## config.mk

```make
export PLATFORM = asap7
export DESIGN_NAME = param_fifo
export DESIGN_NICKNAME = d
export VERILOG_FILES = /design/src/rtl/param_fifo.sv
export SDC_FILE = /design/constraint.sdc
export NUM_CORES = 1
export LEC_CHECK = 0
export BUFFER_PORTS_ARGS = -buffer_cell BUFx4_ASAP7_75t_R
export CAP_MARGIN = 25
export CORE_MARGIN = 1
export CORE_UTILIZATION = 45
export CORNER = TC
export DETAILED_ROUTE_END_ITERATION = 16
export GPL_ROUTABILITY_DRIVEN = 1
export PLACE_DENSITY = 0.69
export SYNTH_ARGS = -nofsm -noshare
export SYNTH_HDL_FRONTEND = slang
export SYNTH_SLANG_ARGS = --single-unit
```

## constraint.sdc

```tcl
# times in ps, capacitances in fF
create_clock -name clk -period 600 [get_ports clk]
set_input_delay 30 -clock clk [delete_from_list [all_inputs] [get_ports clk]]
set_output_delay 30 -clock clk [all_outputs]
set_load 2 [all_outputs]
```

## src/rtl/param_fifo.sv

```systemverilog
// Single-clock FIFO with occupancy flags. A read has 1-cycle latency, or 0 cycles in first-word fall-through mode when FIFO_FWFT_EN is defined.
// A write while full is dropped and pulses overflow. A read while empty is dropped and pulses underflow.
module param_fifo #(
  parameter int FIFO_WIDTH = 8,
  parameter int FIFO_DEPTH = 16,
  parameter int AF_THRESH  = FIFO_DEPTH - 2,
  parameter int AE_THRESH  = 2
) (
  input  logic                          clk,
  input  logic                          rstN,
  input  logic                          wr_en,
  input  logic [FIFO_WIDTH-1:0]         data_in,
  input  logic                          rd_en,
  output logic [FIFO_WIDTH-1:0]         data_out,
  output logic                          empty,
  output logic                          full,
  output logic                          almost_full,
  output logic                          almost_empty,
  output logic [$clog2(FIFO_DEPTH):0]   count,
  output logic                          overflow,
  output logic                          underflow
);

  localparam int AW = $clog2(FIFO_DEPTH);
  localparam int CW = AW + 1;
  localparam logic [CW-1:0] DEPTH_C = CW'(FIFO_DEPTH);
  localparam logic [CW-1:0] AF_C    = CW'(AF_THRESH);
  localparam logic [CW-1:0] AE_C    = CW'(AE_THRESH);

  logic [FIFO_WIDTH-1:0] mem [FIFO_DEPTH];
  logic [AW-1:0]         wr_ptr;
  logic [AW-1:0]         rd_ptr;
  logic                  wr_ok;
  logic                  rd_ok;

  // Full blocks only the write and empty blocks only the read, so the lone survivor of a collision falls out naturally
  assign wr_ok = wr_en && !full;
  assign rd_ok = rd_en && !empty;

  assign empty        = (count == '0);
  assign full         = (count == DEPTH_C);
  assign almost_full  = (count >= AF_C);
  assign almost_empty = (count <= AE_C);

  // Pointers are exactly log2(depth) wide so wrap is free
  always_ff @(posedge clk or negedge rstN) begin
    if (!rstN) begin
      wr_ptr    <= '0;
      rd_ptr    <= '0;
      count     <= '0;
      overflow  <= 1'b0;
      underflow <= 1'b0;
    end else begin
      overflow  <= wr_en && full;
      underflow <= rd_en && empty;
      if (wr_ok) wr_ptr <= wr_ptr + 1'b1;
      if (rd_ok) rd_ptr <= rd_ptr + 1'b1;
      case ({wr_ok, rd_ok})
        2'b10:   count <= count + 1'b1;
        2'b01:   count <= count - 1'b1;
        default: count <= count;
      endcase
    end
  end

  always_ff @(posedge clk) begin
    if (wr_ok) mem[wr_ptr] <= data_in;
  end

`ifdef FIFO_FWFT_EN
  // Head entry is visible before the pop; forced to zero while empty so reset shows a clean bus
  assign data_out = empty ? '0 : mem[rd_ptr];
`else
  always_ff @(posedge clk or negedge rstN) begin
    if (!rstN)      data_out <= '0;
    else if (rd_ok) data_out <= mem[rd_ptr];
  end
`endif

endmodule
```

**Word-level counts from Yosys, hierarchy flattened**

Memory sizes are Yosys's and may differ from the RTL's. A register that Yosys moved wholly into a read port is not among the register bits.
Cells that the tools add are included.

- Muxes and demuxes: 3
- $add $sub $neg: 4
- $lt $le $gt $ge: 2
- Equality and inequality tests: 3
- Reductions and logical operators: 9

Operator list:

| cell | count |
|---|---|
| one-hot mux 5 bit (2 select lines) | 1 |
| adder 4 x 1 -> 4 bit (second input constant) | 2 |
| adder 5 x 1 -> 5 bit (second input constant) | 1 |
| equality test 5 bit (second input constant) | 1 |
| greater-or-equal comparator 5 x 4 -> 1 bit (second input constant) | 1 |
| <= comparator 5 x 2 -> 1 bit (second input constant) | 1 |
| logical NOT 5 bit | 1 |
| subtractor 5 x 1 -> 5 bit (second input constant) | 1 |
| logical AND 1 bit | 4 |
| logical NOT 1 bit | 3 |
| equality test 2 x 1 -> 1 bit (second input constant) | 1 |
| equality test 2 bit (second input constant) | 1 |
| 2-to-1 mux 1 bit | 2 |
| nonzero test 2 bit | 1 |

- Bits in registers: 15
- Output and inout port bits: 19
- Logic and storage cells: 27
- Memories kept: 1
- Bits of input ports: 12
- Memory bits (writable): 128

Memory list:

| name | words | bits a word | read ports | clocked after memory_dff | write ports | line | text |
|---|---|---|---|---|---|---|---|
| mem | 16 | 8 | 1 | 1 | 1 | 30 | `logic [FIFO_WIDTH-1:0] mem [FIFO_DEPTH];` |

**Longest topological paths before layout**

Gate-level depths: netlist of the first run.

- Depth after elaboration: 5
- Gate-level depth with buffers: 11

**Least setup slack after synthesis of the first run**

OpenSTA, ideal clock, no wires.

- Path type: reg2reg
- Start: register count[3]
- End: register count[3]
- Arrival time: 367.3 ps
- Library setup time: 19.0 ps
- Cell stages (with the launch flop): 12
- Path buffers: 1
- Period minus slack after synthesis: 386.2 ps
- Slack: 213.8 ps
- Path through: DFFASRHQNx1 AND4x2 BUFx6f OA21x2 AND2x2 FAx1 INVx1 FAx1 INVx1 AND4x2 OR4x1 XNOR2x2

- Cells in the longest elaborated chain, start to end: 5
- Elaborated cells between the ends (all ways): 12

Ends and longest elaborated chain:

| element | line | text |
|---|---|---|
| from (decl) | 19 | `output logic [$clog2(FIFO_DEPTH):0] count,` |
| from (signal assigned) | 59 | `2'b10: count <= count + 1'b1;` |
| from (signal assigned) | 60 | `2'b01: count <= count - 1'b1;` |
| from (signal assigned) | 61 | `default: count <= count;` |
| equality test 5 bit / logical NOT 5 bit (equally long branches) | 41, 40 |  |
| logical NOT 1 bit (on tied branches) | 37, 38 |  |
| logical AND 1 bit (on tied branches) | 37, 38 |  |
| equality test 2 x 1 -> 1 bit / equality test 2 bit (equally long branches) | 58 | `case ({wr_ok, rd_ok})` |
| one-hot mux 5 bit (2 select lines) / nonzero test 2 bit (equally long branches) | - |  |

Parallel ways exist; a longest one is shown, timed or not.
A chain may end at the register's enable or synchronous reset.

**Worst setup path after layout of the first run**

Same ends and word-level chain as after synthesis.

==> qor.csv, run 1 <==
metric;value;unit
outcome;finished, final reports clean;
M4 WL;161;um
ratio of cells with drive above 1 in the final layout;0.2797;
DRT Pass-1 Iters;4;
setup TNS;0;ps
port buffer count;30;
post-cts resize count;0;
final antenna-violating net count;0;
Max Cap Viol;0;
Initial Util;0.4607;
first-pass GRT wire length;3199;um
total number of vias;6672;
Worst-path clk slew;16;ps
grt total ovfl;0;
M2 usage in global routing;0.1962;
Setup-failing EPs final;0;
diodes inserted;0;
width of the die;17.13;um
fmax;2365;MHz
CTS buffer count;17;
die area;293.6;um^2
I/O pin count;31;
synthesized area per cell;0.1374;um^2
Yosys cell types;35;
clock tree buffer depth;2;
unrepaired setup endpoints after global routing;no;
M4 Resource Use GR;0.02230;
Core ar.;223.7;um^2
register area share after synthesis;0.4467;
GR Util M3;0.1762;
Slew HR;0.1784;
Final Critical Period;422.8;ps
largest net degree at the start of global routing;67;
hold buffer count at CTS;15;
worst-skew pair later-pin latency;84;ps
synth warn;1;
H-tree lvl count;4;
Nets;791;
Fillers;1079;
Non-Filler Instances;900;
final slew viol count;0;
register bit total from synthesis;151;
Wirelength per Cell;2.269;um
hpwl dp;1292;um
Layout area overhead;8.457;%
worst hold path depth;4;
Root Buffer;BUFx4;
Worst IR Drop VDD;3720;uV
routed vias/inst;7.413;
CP startpoint kind;register;
gr usage total;0.08506;
CP Capture Type;register;
maximum net fanout on the critical path;11;
Setup Skew;5.598;ps
TritonCTS clock tree;done;
R2R Setup Slk;177;ps
Hold EP;overflow$_DFF_PN0_;
Final GP Congestion;0.5494;
dpl cells;853;
Min-Delay Path Class;in -> reg;
CTS sink count;151;
worst reg2reg path startpoint;count[3]$_DFFE_PN0P_;
P per Cell Area;15500;nW/um^2
most common cell after layout, fill and taps aside;AO21x1;
via count of the first global-routing pass;6184;
LEAKAGE;84.43;nW
die height;17.13;um
Reg-to-Reg End;count[3]$_DFFE_PN0P_;
r2r worst-path depth;10;
GR peak layer;M2;
hold path startpoint;wr_en;
# rows;55;
Mapped Cells;750;
DRC viols;0;
CP arrival;491;ps
wl on M2;810;um
crit path kind;reg -> reg;
most frequent cells in the layout;AO21x1 (165), DFFHQNx1 (128), NOR2x1 (125);
postcts setup bufs;0;
Final period util;0.7047;
DR iter-0 viols;107;
final hold violations;0;
CP Data Required Time;668;ps
M3 routed WL;1036;um
Worst Tran Pin Value;262.9;ps
Total Wirelength;2042;um
cell area after synthesis;103.1;um^2
worst max-delay path, cell delays in order, from the launching register on:
cell and delay (ps):
DFFASRHQNx1 80, AND4x2 62, NAND2x1 25, AND2x2 35, FAx1 35, INVx1 23
FAx1 41, INVx1 16, AND4x2 21, OR4x1 38, XNOR2x2 30
worst max path at each step:
stage	from	endpoint	slack, ps	cells past startpoint
CTS	count[3]$_DFFE_PN0P_	count[3]$_DFFE_PN0P_	182	10
global placement	count[2]$_DFFE_PN0P_	count[3]$_DFFE_PN0P_	199	10
global route	count[3]$_DFFE_PN0P_	count[3]$_DFFE_PN0P_	165	10
detailed placement	count[3]$_DFFE_PN0P_	count[3]$_DFFE_PN0P_	183	10
floorplan	count[3]$_DFFE_PN0P_	count[3]$_DFFE_PN0P_	214	11
finish	count[3]$_DFFE_PN0P_	count[3]$_DFFE_PN0P_	177	10
where the power goes:
group	switching (mW)	internal (mW)
sequential	0.130	0.584
combinational	0.312	0.403
clock	0.118	0.186
total	0.560	1.17
synth_stat cells (all sizes together):
master | count | area share
OAI21 | 7 | 0.0079
AO21 | 183 | 0.16
OA211 | 3 | 0.0034
AO221 | 15 | 0.021
AOI21 | 2 | 0.0023
OA33 | 7 | 0.0099
AOI211 | 1 | 0.0017
TIEHI | 1 | 0.00042
NAND2 | 14 | 0.012
AND5 | 7 | 0.020
AOI22 | 1 | 0.0014
INV | 34 | 0.015
DFFASRHQN | 23 | 0.085
OR5 | 1 | 0.0011
OR4 | 6 | 0.0062
NAND3 | 1 | 0.0016
AO22 | 16 | 0.020
XNOR2 | 8 | 0.012
BUF | 60 | 0.055
OR3 | 2 | 0.0017
NOR2 | 125 | 0.11
OR2 | 5 | 0.0042
OA21 | 14 | 0.014
AND3 | 7 | 0.0059
FA | 2 | 0.0040
AND4 | 8 | 0.0089
AND2 | 69 | 0.059
DFFHQN | 128 | 0.36
metrics by stage:
step | setup slack, ps | utilization | power, mW | hold slack, ps | area (um^2)
detailed placement | 183.3 | 0.4680 | 1.432 | 44.79 | 104.7
global placement | 199.2 | 0.4680 | 1.421 | 44.74 | 104.7
floorplan | 213.8 | - | 1.351 | 8.837 | 104.0
global route | 165.0 | 0.4997 | 1.788 | 1.622 | 111.8
CTS | 181.8 | 0.4997 | 1.734 | 2.416 | 111.8
finish | 177.2 | 0.4997 | 1.733 | 5.136 | 111.8
cells by family (layout without fill, tap and decap cells):
kind of cell             Yosys count  count (layout)  share of synthesized area
adder cells (fa/ha/maj)            2               2                   0.003960
other                              1              23                  0.0004243
buffers and inverters             94             112                    0.07001
AO/OA/AOI/OAI                    249             249                     0.2399
AND/OR/NAND/NOR                  245             245                     0.2266
XOR/XNOR                           8               8                    0.01245
flip-flops                       151             151                     0.4467
registers in the layout, indices dropped and copies added (netlist names):
name and flops:
mem 128, wr_ptr 4, rd_ptr 4, overflow 1, underflow 1, count 5, data_out 8
cell type report:
class,instances,area [um^2],area share
Multi-Input combinational cell,504,49.78,0.4452
Sequential cell,151,46.04,0.4118
Clock buffer,27,5.293,0.04734
Timing Repair Buffer,46,4.243,0.03795
Tap cell,110,3.208,0.02869
Inverter,34,1.531,0.01369
Tie cell,23,1.006,0.008998
Clock inverter,5,0.6998,0.006260
layer usage:
layer | up-vias | part of all wire
M6 | 0 | 0
M7 | - | 0
M2 | 3698 | 0.40
M5 | 0 | 0.017
M4 | 33 | 0.079
M1 | 2576 | -
M3 | 365 | 0.51
Power figures use the tool's default switching activity.
==> run 2, diff against run 1 <==
clock period = 410 ps   (was 600 ps; I/O delays follow)
==> qor.csv, run 2 (synthesis gave the netlist of run 1 again) <==
metric;value;unit;change
DRC viols;0;;unchanged
first-pass GRT wire length;3265;um;was 3199 um
CTS buffer count;17;;unchanged
outcome;finished, final reports clean;;unchanged
diodes inserted;0;;unchanged
width of the die;17.13;um;unchanged
setup TNS;0;ps;unchanged
gr usage total;0.08720;;was 0.08506
Final Critical Period;390.2;ps;was 422.8 ps
biggest regs;mem (128), data_out (8), count (5);;unchanged
I/O pin count;31;;unchanged
H-tree lvl count;4;;unchanged
Biggest register;mem;;unchanged
via count of the first global-routing pass;6254;;was 6184
Post-DP Area;105.4;um^2;was 104.7 um^2
die area;293.6;um^2;unchanged
routed vias/inst;7.475;;was 7.413
max reg flops;128;;unchanged
# rows;55;;unchanged
largest net degree at the start of global routing;67;;unchanged
Worst Tran Pin Value;146.3;ps;was 262.9 ps
worst-skew pair later-pin latency;85;ps;was 84 ps
grt total ovfl;0;;unchanged
LEAKAGE;87.34;nW;was 84.43 nW
Logic pwr share;0.420;;was 0.413
Wirelength per Cell;2.267;um;was 2.269 um
hpwl dp;1301;um;was 1292 um
Final period util;0.9517;;was 0.7047
TritonCTS clock tree;done;;unchanged
CP Capture Type;register;;unchanged
Final Cell Area;114.1;um^2;was 111.8 um^2
DR iter-0 viols;181;;was 107
Setup WS pre-CTS;14.95;ps;was 183.3 ps
Total Wirelength;2092;um;was 2042 um
Root Buffer;BUFx4;;unchanged
fmax;2563;MHz;was 2365 MHz
most common cell after layout, fill and taps aside;AO21x1;;unchanged
Pwr Total;2.581;mW;was 1.733 mW
port buffer count;30;;unchanged
Setup WS post-layout;19.79;ps;was 177.2 ps
Core ar.;223.7;um^2;unchanged
Setup-failing EPs final;0;;unchanged
Slew HR;0.5429;;was 0.1784
total number of vias;6899;;was 6672
Int Pwr;1.752;mW;was 1.173 mW
sw frac;0.3212;;was 0.3232
die height;17.13;um;unchanged
CP Data Required Time;479;ps;was 668 ps
CP startpoint kind;register;;unchanged
sw power;829.2;uW;was 560.2 uW
Max Cap Viol;0;;unchanged
P per Cell Area;22630;nW/um^2;was 15500 nW/um^2
Min-Delay Path Class;in -> async;;was in -> reg
maximum net fanout on the critical path;8;;was 11
CP arrival;460;ps;was 491 ps
CTS sink count;151;;unchanged
ratio of cells with drive above 1 in the final layout;0.3001;;was 0.2797
Final GP Congestion;0.5647;;was 0.5494
Layout area overhead;10.66;%;was 8.457%
final antenna-violating net count;0;;unchanged
crit path kind;reg -> reg;;unchanged
Initial Util;0.4607;;unchanged
clock tree buffer depth;2;;unchanged
Nets;814;;was 791
unrepaired setup endpoints after global routing;no;;unchanged
final hold violations;0;;unchanged
Worst IR Drop VDD;5868;uV;was 3720 uV
Clk pwr share;0.182;;was 0.175
final slew viol count;0;;unchanged
Fillers;1067;;was 1079
most frequent cells in the layout;AO21x1 (165), DFFHQNx1 (128), NOR2x1 (125);;unchanged
post-cts resize count;0;;unchanged
Worst-path clk slew;17;ps;was 16 ps
DRT Pass-1 Iters;4;;unchanged
Setup Skew;5.671;ps;was 5.598 ps
Seq pwr share;0.398;;was 0.412
==> run 2: final cells by class <==
| type | count | area, um^2 | area share |
|---|---|---|---|
| Tap cell | 110 | 3.208 | 0.02812 |
| Multi-Input combinational cell | 504 | 49.78 | 0.4363 |
| Clock inverter | 5 | 0.6415 | 0.005624 |
| Inverter | 34 | 1.531 | 0.01342 |
| Clock buffer | 27 | 5.715 | 0.05010 |
| Timing Repair Buffer | 69 | 6.153 | 0.05394 |
| Tie cell | 23 | 1.006 | 0.008819 |
| Sequential cell | 151 | 46.04 | 0.4036 |
==> run 2: layer usage <==
layer,global-route usage,wire (um),vias to the layer above,share of wire
M2,0.2063,832,3831,0.40
M5,0.01777,30,0,0.014
M7,0,0,-,0
M1,-,-,2622,-
M3,0.1763,1033,411,0.49
M4,0.02387,195,35,0.093
M6,0,0,0,0
==> run 2: timing repair <==
action / 4_1_cts / 5_1_grt
hold buffers: 29 / 1
setup buffers: 0 / 2
hold endpoints to repair: 152 / 7
endpoints found under the setup margin: 0 / 1
==> run 2: critical path, stage by stage, from the launching register on <==
cell         delay, ps
DFFASRHQNx1         64
AND4x2              53
NAND2x1             22
AND2x2              34
FAx1                33
INVx1               23
FAx1                41
INVx1               15
AND4x2              21
OR4x1               38
XNOR2x2             30
==> run 2: final timing paths <==
| check | startpoint | end | slack (ps) | cells after the start |
|---|---|---|---|---|
| worst min-delay path | rstN | overflow$_DFF_PN0_ | 0.7 | 4 |
| worst max-delay path | count[0]$_DFFE_PN0P_ | count[3]$_DFFE_PN0P_ | 20 | 10 |
| min in group clk | rd_en | underflow$_DFF_PN0_ | 5 | 4 |
| max in group asynchronous | rstN | data_out[1]$_DFFE_PN0P_ | 368 | 4 |
| worst max register to register | count[0]$_DFFE_PN0P_ | count[3]$_DFFE_PN0P_ | 20 | 10 |
| worst min register to register | data_out[5]$_DFFE_PN0P_ | data_out[5]$_DFFE_PN0P_ | 56 | 1 |
==> run 2: through the flow <==
step | cells | hold slack (ps) | utilization
3_5_place_dp | 859 | 32.89 | 0.4709
5_1_grt | 923 | 0.6414 | 0.5099
4_1_cts | 920 | 0.1392 | 0.5088
3_3_place_gp | 859 | 33.75 | 0.4709
2_1_floorplan | 772 | -0.6627 | -
6_report | 923 | 0.6690 | 0.5099
==> run 2: power groups by stage <==
stage	registers [mW]	logic [mW]	clock network, mW
floorplan	1.01	0.965	0
detailed placement	1.04	1.07	0
global placement	1.04	1.06	0
CTS	1.03	1.08	0.472
finish	1.03	1.09	0.469
global route	1.04	1.13	0.486
==> run 3, diff against run 2 <==
CORE_UTILIZATION = 62   (was 45)
PLACE_DENSITY = 0.88   (was 0.69)
RECOVER_POWER = 25   (was unset)
==> qor.csv, run 3 (synthesis gave the netlist of run 1 again) <==
metric;value;unit;change
worst-skew pair later-pin latency;86;ps;was 85 ps
M3 routed WL;1006;um;was 1033 um
CP startpoint kind;register;;unchanged
Root Buffer;BUFx4;;unchanged
final antenna-violating net count;0;;unchanged
Worst IR Drop VDD;5637;uV;was 5868 uV
Final period util;0.9556;;was 0.9517
maximum net fanout on the critical path;5;;was 8
DR iter-0 viols;119;;was 181
CTS sink count;151;;unchanged
total number of vias;6911;;was 6899
Worst Tran Pin Value;162.4;ps;was 146.3 ps
Core ar.;163.1;um^2;was 223.7 um^2
most common cell after layout, fill and taps aside;AO21x1;;unchanged
CP Capture Type;register;;unchanged
die area;221.8;um^2;was 293.6 um^2
Slew HR;0.4926;;was 0.5429
M4 Resource Use GR;0.03896;;was 0.02387
Reg-to-Reg End;count[3]$_DFFE_PN0P_;;unchanged
r2r worst-path depth;10;;unchanged
Setup-failing EPs final;0;;unchanged
grt total ovfl;0;;unchanged
WHS;5.492;ps;was 0.6690 ps
hpwl dp;1259;um;was 1301 um
I/O pin count;31;;unchanged
gr usage total;0.1106;;was 0.08720
Fillers;703;;was 1067
Min-Delay Path Class;in -> reg;;was in -> async
Nets;823;;was 814
Wirelength per Cell;2.197;um;was 2.267 um
wl on M2;694;um;was 832 um
P per Cell Area;22700;nW/um^2;was 22630 nW/um^2
final slew viol count;0;;unchanged
Layout area overhead;10.68;%;was 10.66%
fmax;2552;MHz;was 2563 MHz
largest stage delay on the critical path;64;ps;about the same
dpl cells;846;;was 859
Initial Util;0.6320;;was 0.4607
hold path startpoint;rd_en;;
ratio of cells with drive above 1 in the final layout;0.3054;;was 0.3001
Biggest register;mem;;unchanged
WP buf/inv;2;;unchanged
GR peak layer;M2;;unchanged
die height;14.89;um;was 17.13 um
unrepaired setup endpoints after global routing;no;;unchanged
Total Wirelength;2012;um;was 2092 um
Worst-path clk slew;16;ps;was 17 ps
routed vias/inst;7.545;;was 7.475
M4 WL;267;um;was 195 um
GR Util M3;0.2221;;was 0.1763
crit path kind;reg -> reg;;unchanged
first-pass GRT wire length;3132;um;was 3265 um
Final GP Congestion;0.5531;;was 0.5647
CTS buffer count;17;;unchanged
R2R Setup Slk;18;ps;was 20 ps
clock tree buffer depth;2;;unchanged
DRT Pass-1 Iters;4;;unchanged
Final Critical Period;391.8;ps;was 390.2 ps
CP Data Required Time;480;ps;was 479 ps
final hold violations;0;;unchanged
width of the die;14.89;um;was 17.13 um
LEAKAGE;88.20;nW;was 87.34 nW
outcome;finished, final reports clean;;unchanged
diodes inserted;0;;unchanged
max reg flops;128;;unchanged
post-cts resize count;0;;unchanged
DRC viols;0;;unchanged
largest net degree at the start of global routing;67;;unchanged
crit path cell chain;AND4x2 > NAND2x1 > AND2x2 > FAx1 > INVx1 > FAx1 > INVx1 > AND4x2 > OR4x1 > XNOR2x2;;unchanged
Max Cap Viol;0;;unchanged
CP arrival;461;ps;was 460 ps
most frequent cells in the layout;AO21x1 (165), DFFHQNx1 (128), NOR2x1 (125);;unchanged
M2 usage in global routing;0.2513;;was 0.2063
# rows;47;;was 55
CP delay by family, top;simple AND/OR/NAND/NOR gates;;unchanged
Setup WS pre-CTS;7.044;ps;was 14.95 ps
worst hold path depth;4;;
Non-Filler Instances;916;;was 923
biggest regs;mem (128), data_out (8), count (5);;unchanged
Setup WS post-layout;18.21;ps;was 19.79 ps
Hold EP;underflow$_DFF_PN0_;;
port buffer count;30;;unchanged
via count of the first global-routing pass;6260;;was 6254
setup TNS;0;ps;unchanged
Setup Skew;6.530;ps;was 5.671 ps
slowest CP cell;DFFASRHQNx1;;unchanged
Layout Utilization;0.6995;;was 0.5099
H-tree lvl count;4;;unchanged
worst reg2reg path startpoint;count[0]$_DFFE_PN0P_;;unchanged
TritonCTS clock tree;done;;unchanged
==> run 3: cell types whose count changed in the layout (fill, tap and decap cells not counted), sizes merged <==
cell / before / now
INV: 38 / 40
CKINVDC: 1 / 0
BUF: 96 / 104
==> run 3: timing repair <==
item	CTS	global route
endpoints found under the setup margin	0	1
hold endpoints to repair	152	1
setup buffers	0	6
hold buffers	31	1
==> run 3: how the worst max path moves through the flow <==
stage | start | to | cells past startpoint | slack, ps
after floorplan | count[3]$_DFFE_PN0P_ | count[3]$_DFFE_PN0P_ | 11 | 24
after global routing | count[0]$_DFFE_PN0P_ | count[3]$_DFFE_PN0P_ | 10 | 6
after detailed placement | count[0]$_DFFE_PN0P_ | count[3]$_DFFE_PN0P_ | 10 | 7
after CTS | count[0]$_DFFE_PN0P_ | count[3]$_DFFE_PN0P_ | 10 | 5
final | count[0]$_DFFE_PN0P_ | count[3]$_DFFE_PN0P_ | 10 | 18
after global placement | count[0]$_DFFE_PN0P_ | count[3]$_DFFE_PN0P_ | 10 | 29
==> run 3: through the flow <==
step | instance area (um^2) | total power [mW]
finish | 114.1 | 2.589
global route | 114.1 | 2.662
CTS | 113.6 | 2.583
detailed placement | 105.1 | 2.108
global placement | 105.1 | 2.086
floorplan | 104.0 | 1.978
==> run 3: cell type report <==
cell class | count | area (um^2) | share of cell area
multi-input combinational | 504 | 49.78 | 0.4363
sequential | 151 | 46.04 | 0.4036
timing repair buffer | 78 | 6.765 | 0.05930
clock buffer | 26 | 5.788 | 0.05074
tap | 94 | 2.741 | 0.02403
inverter | 34 | 1.502 | 0.01316
tie | 23 | 1.006 | 0.008818
clock inverter | 6 | 0.4666 | 0.004089
==> run 3: per-layer routing <==
layer  vias up  part of all wire
M7           -                 0
M6           0                 0
M5           0             0.021
M4          42              0.13
M3         491              0.50
M2        3738              0.34
M1        2640                 -
==> run 3: worst register-to-register path, stage by stage, from the launching register on <==
cell,delay [ps]
DFFASRHQNx1,64
AND4x2,49
NAND2x1,20
AND2x2,34
FAx1,34
INVx1,24
FAx1,42
INVx1,19
AND4x2,23
OR4x1,38
XNOR2x2,29
==> run 3: power breakdown <==
group          switching, mW  internal (mW)  leakage, nW
clock                  0.172          0.302         9.29
combinational          0.479          0.610         45.4
sequential             0.172          0.855         33.5
total                  0.823           1.77         88.2
